[config.mk]
export PLATFORM = asap7
export DESIGN_NAME = cla_adder_pipe
export DESIGN_NICKNAME = d
export VERILOG_FILES = /design/src/rtl/cla_adder_pipe.sv
export SDC_FILE = /design/constraint.sdc
export NUM_CORES = 1
export LEC_CHECK = 0
export BUFFER_PORTS_ARGS = -buffer_cell BUFx2_ASAP7_75t_R
export CORE_ASPECT_RATIO = 1.2
export CORE_UTILIZATION = 55
export CORNER = BC
export DETAILED_ROUTE_END_ITERATION = 7
export GPL_ROUTABILITY_DRIVEN = 0
export PLACE_DENSITY = 0.74
export SYNTH_ARGS = -nofsm -noshare
export SYNTH_HDL_FRONTEND = slang
export SYNTH_SLANG_ARGS = --single-unit
[constraint.sdc]
# times in ps, capacitances in fF
create_clock -name clk -period 270 [get_ports clk]
set_input_delay 13.5 -clock clk [delete_from_list [all_inputs] [get_ports clk]]
set_output_delay 13.5 -clock clk [all_outputs]
set_load 1 [all_outputs]
[src/rtl/cla_adder_pipe.sv]
// Pipelined carry-lookahead adder/subtractor built from 4-bit lookahead groups,
// one or more groups per stage, valid/ready handshake. Optional saturation: CLA_ADDER_SAT_EN.
module cla_adder_pipe #(
    parameter int WIDTH            = 16,
    parameter int GROUPS_PER_STAGE = 1
) (
    input  logic             clk,
    input  logic             reset_n,
    input  logic             in_valid,
    output logic             in_ready,
    input  logic [WIDTH-1:0] a,
    input  logic [WIDTH-1:0] b,
    input  logic             cin,
    input  logic             sub,
    output logic             out_valid,
    input  logic             out_ready,
    output logic [WIDTH-1:0] sum,
    output logic             cout,
    output logic             ovf
);
    localparam int GPS = GROUPS_PER_STAGE;
    localparam int SW  = 4 * GPS;
    localparam int L   = WIDTH / SW;

    // Returns {c4, c3, s[3:0]}; all carries derived in parallel from g/p and c0.
    function automatic logic [5:0] cla4(input logic [3:0] x, input logic [3:0] y, input logic c0);
        logic [3:0] g;
        logic [3:0] p;
        logic       c1, c2, c3, c4;
        g  = x & y;
        p  = x ^ y;
        c1 = g[0] | (p[0] & c0);
        c2 = g[1] | (p[1] & g[0]) | (p[1] & p[0] & c0);
        c3 = g[2] | (p[2] & g[1]) | (p[2] & p[1] & g[0]) | (p[2] & p[1] & p[0] & c0);
        c4 = g[3] | (p[3] & g[2]) | (p[3] & p[2] & g[1]) | (p[3] & p[2] & p[1] & g[0])
           | (p[3] & p[2] & p[1] & p[0] & c0);
        return {c4, c3, p ^ {c3, c2, c1, c0}};
    endfunction

    logic advance;
    assign advance  = !out_valid || out_ready;
    assign in_ready = advance;

    for (genvar gi = 0; gi < L; gi++) begin : g_stg
        logic [WIDTH-1:0] a_st, b_st, s_st;
        logic             c_st, v_st;
        logic [WIDTH-1:0] s_d, fin_d;
        logic             c_d, cm_d, ovf_d;
        logic [5:0]       grp;
        logic             v_q, c_q, ovf_q;
        logic [WIDTH-1:0] a_q, b_q, s_q;

        // Stage 0 works on the effective operands; later stages on forwarded ones.
        if (gi == 0) begin : g_src
            assign a_st = a;
            assign b_st = b ^ {WIDTH{sub}};
            assign c_st = sub | cin;
            assign s_st = '0;
            assign v_st = in_valid;
        end else begin : g_src
            assign a_st = g_stg[gi-1].a_q;
            assign b_st = g_stg[gi-1].b_q;
            assign c_st = g_stg[gi-1].c_q;
            assign s_st = g_stg[gi-1].s_q;
            assign v_st = g_stg[gi-1].v_q;
        end

        always_comb begin
            s_d  = s_st;
            c_d  = c_st;
            cm_d = 1'b0;
            grp  = '0;
            for (int g = 0; g < GPS; g++) begin
                grp = cla4(a_st[gi*SW + 4*g +: 4], b_st[gi*SW + 4*g +: 4], c_d);
                s_d[gi*SW + 4*g +: 4] = grp[3:0];
                cm_d = grp[4];
                c_d  = grp[5];
            end
        end

        if (gi == L - 1) begin : g_fin
            always_comb begin
                ovf_d = cm_d ^ c_d;
                fin_d = s_d;
`ifdef CLA_ADDER_SAT_EN
                // On overflow both effective operands share a sign; clamp toward it.
                if (ovf_d)
                    fin_d = a_st[WIDTH-1] ? {1'b1, {(WIDTH-1){1'b0}}} : {1'b0, {(WIDTH-1){1'b1}}};
`endif
            end
        end else begin : g_mid
            assign ovf_d = 1'b0;
            assign fin_d = s_d;
        end

        always_ff @(posedge clk or negedge reset_n) begin
            if (!reset_n) begin
                v_q   <= 1'b0;
                a_q   <= '0;
                b_q   <= '0;
                s_q   <= '0;
                c_q   <= 1'b0;
                ovf_q <= 1'b0;
            end else if (advance) begin
                v_q   <= v_st;
                a_q   <= a_st;
                b_q   <= b_st;
                s_q   <= fin_d;
                c_q   <= c_d;
                ovf_q <= ovf_d;
            end
        end
    end

    assign out_valid = g_stg[L-1].v_q;
    assign sum       = g_stg[L-1].s_q;
    assign cout      = g_stg[L-1].c_q;
    assign ovf       = g_stg[L-1].ovf_q;

endmodule
==> run_results.csv <==
group,metric,value,unit
status,status,"complete, no violations",
pwr,pwr_density_cell,28600,mW/mm2
floorplan,fp.dieW,12.3,um
sta,max_slew_margin,67.6,%
route,dr.pass1.iters,3,
setup_path,cp_data_arrival_time,220,ps
setup_path,end_kind,"output port",
route,drt_iter0_markers,102,
grt,grt_use_m3,16.5,%
grt,grt_start_max_net_pins,67,
sta,fmax,4.28,GHz
grt,use_m2,17.1,%
sta,setup_viol,0,
layout,layout_common_cells,"BUFx2 (115), DFFASRHQNx1 (97), TIEHIx1 (97)",
grt,grtUsagem4,2.57,%
setup_path,critPathLaunch,"out_valid$_DFFE_PN0P_",
layout,n_fill_cell,670,
place,port_buffers,57,
yosys,syn-cell-area,69.7,um2
floorplan,pin_count,58,
sta,fin_crit_sh,86.5,%
yosys,syn_inst,430,
place,hpwl,753,um
yosys,synth_compound_gate_area_share,17.0,%
floorplan,fp.dieH,14.3,um
sta,tightestPinTransition,104,ps
clocking,cts_buffers,9,
setup_path,path_class,"reg2out",
grt,grtUsageTotal,7.92,%
yosys,yosys.area_share.simple,13.4,%
setup_path,endpoint,"in_ready",
grt,grt.busiest_layer,"M2",
setup_path,ff2ff_path_depth,6,
yosys,ys_types,26,
setup_path,crit_family,"buffers and inverters",
pwr,ir_drop,9180,uV
floorplan,die_area,176,um2
floorplan,core_area,124,um2
yosys,syn_avg_cell_area,0.162,um2
clocking,cts.clk_slew.worst_paths,23,ps
run,cap_viol_max_count,0,
worst_hold_path,min_from,"b[10]",
sta,fin_crit,234,ps
floorplan,start_util,56.2,%
clocking,cts_buffer_depth,2,
clocking,cts.htree.levels,3,
clocking,cts_sinks,97,
worst_hold_path,worstHoldPathType,"in2reg",
yosys,synthXorXnorAreaFrac,7.15,%
setup_path,start_kind,"flop",
route,detail-route-antenna-nets,0,
yosys,yosys_warnings,1,
grt,grt_pass1_vias,4201,
setup_path,rrSetupSlack,62,ps
layout,antennaDiodeCount,0,
yosys,synth_comb_area_leader,"compound AO/OA/AOI/OAI gates",
clocking,cts_setup_buffers,0,
sta,rsz0062_at_grt,"false",
setup_path,cp.depth,4,
setup_path,path_buf_inv,3,
route,vias,4237,
sta,skew,4.14,ps
grt,grt_pass1_wl,1.85,mm
clocking,cts_tree,"built",
pwr,p_leak,41.1,nW
layout,final_common_cell,"BUFx2",
floorplan,rows,45,
yosys,ys_seq_area_share,52.7,%
layout,drive_gt1_share,39.9,%
route,drc,0,
route,wl_per_cell,1.46,um
setup_path,crit_chain,"NOR2x1 -> INVx3 -> BUFx3 -> BUFx2",
route,viasPerCell,5.80,
setup_path,cp.required,257,ps
clocking,root_buffer,"BUFx4",
setup_path,r2r_start,"out_valid$_DFFE_PN0P_",
route,routed_wl,1.07,mm
setup_path,crit_path_top_delay_cell,"DFFASRHQNx1",
sta,hold_viol_final,0,
setup_path,path_max_fanout,35,
setup_path,r2r-end,"g_stg[0].a_q[5]$_DFFE_PN0P_",
pwr,power.total,2.45,mW
yosys,ys_ff_latch,97,
layout,area_growth,23.0,%
setup_path,max_stage_delay,47,ps
layout,nNetsFinal,685,
sta,slew_violations,0,
yosys,synthAdderAreaFrac,4.62,%
sta,fin_tns_setup,0,ps
grt,grt-ovfl-total,0,
clocking,clk_latency,49,ps
## power breakdown
part / internal, mW / switching, mW / leakage, nW
sequential: 0.886 / 0.185 / 11.6
clock: 0.119 / 0.187 / 1.27
combinational: 0.598 / 0.479 / 28.2
## Yosys cell counts, drive strengths merged
cell,instances,area [um2]
FA,10,2.04
AOI21,41,4.78
AO22,1,0.131
AO221,4,0.583
BUF,23,1.75
AND3,2,0.175
AO21,41,3.60
OR2,2,0.175
AND2,50,4.37
NOR3,1,0.160
NAND2,22,1.92
NOR2,28,2.45
OAI22,1,0.146
TIEHI,1,0.0437
XNOR2,13,2.10
OA211,2,0.233
MAJ,9,1.18
INV,40,1.76
AND4,1,0.102
XOR2,18,2.89
DFFASRHQN,97,36.8
OA21,23,2.35
## logic make-up after synthesis
group           count (synthesis)
compound gates                113
xor+xnor                       31
fa+ha+maj                      19
buf+inv                        63
flops                          97
other cells                     1
simple gates                  106
## state kept, by name, summed over array words and instances, names as in the netlist
signal / cells
g_stg.v_q: 3
g_stg.s_q: 24
sum: 16
cout: 1
g_stg.b_q: 24
out_valid: 1
ovf: 1
g_stg.a_q: 24
g_stg.c_q: 3
## metal layers
metal / wire length, um / share of wire (%)
M2: 395 / 37
M3: 562 / 53
M4: 77 / 7.2
M5: 34 / 3.2
M6: 0 / 0
M7: 0 / 0
## tightest hold or removal path: cells and delay by family
kind / cells / cell delay (ps)
AO/OA/AOI/OAI: 1 / 13
XOR/XNOR: 1 / 17
buffers and inverters: 2 / 22
## worst min-delay path by stage
stage | to | slack (ps) | depth (start not counted)
after floorplan | cout$_DFFE_PN0P_ | -3 | 0
after global placement | g_stg[0].a_q[5]$_DFFE_PN0P_ | 28 | 2
after detailed placement | g_stg[0].a_q[10]$_DFFE_PN0P_ | 28 | 2
after CTS | g_stg[1].s_q[6]$_DFFE_PN0P_ | 0.5 | 3
after global routing | g_stg[0].b_q[11]$_DFFE_PN0P_ | -0.04 | 4
final | g_stg[0].b_q[10]$_DFFE_PN0P_ | 2 | 4
## layout make-up
| class | instances | area (um2) | area share [%] |
|---|---|---|---|
| tie cells | 97 | 4.24 | 4.95 |
| clock buffers | 10 | 1.15 | 1.34 |
| repair buffers | 123 | 9.32 | 10.9 |
| inverters | 40 | 1.78 | 2.07 |
| multi-input cells | 269 | 29.4 | 34.3 |
| clock inverters | 5 | 0.467 | 0.544 |
| well taps | 90 | 2.62 | 3.06 |
| flip-flops and latches | 97 | 36.8 | 42.9 |
## timing repair
| item | in CTS | in global routing |
|---|---|---|
| hold endpoints to repair | 57 | 6 |
| resized for setup | 0 | 0 |
| hold buffers | 54 | 4 |
## per-stage QoR
stage | util (%) | hold slack, ps | instance area [um2] | instances | setup slack, ps
finish | 69.1 | 2.39 | 85.7 | 731 | 36.4
detailed placement | 64.4 | 28.4 | 79.9 | 658 | 60.2
global route | 69.1 | -0.0422 | 85.7 | 731 | 26.0
global placement | 64.4 | 28.2 | 79.9 | 658 | 65.7
floorplan | - | -3.40 | 73.9 | 526 | 51.7
CTS | 68.9 | 0.458 | 85.5 | 727 | 34.0
(Power assumes the default switching activity.)
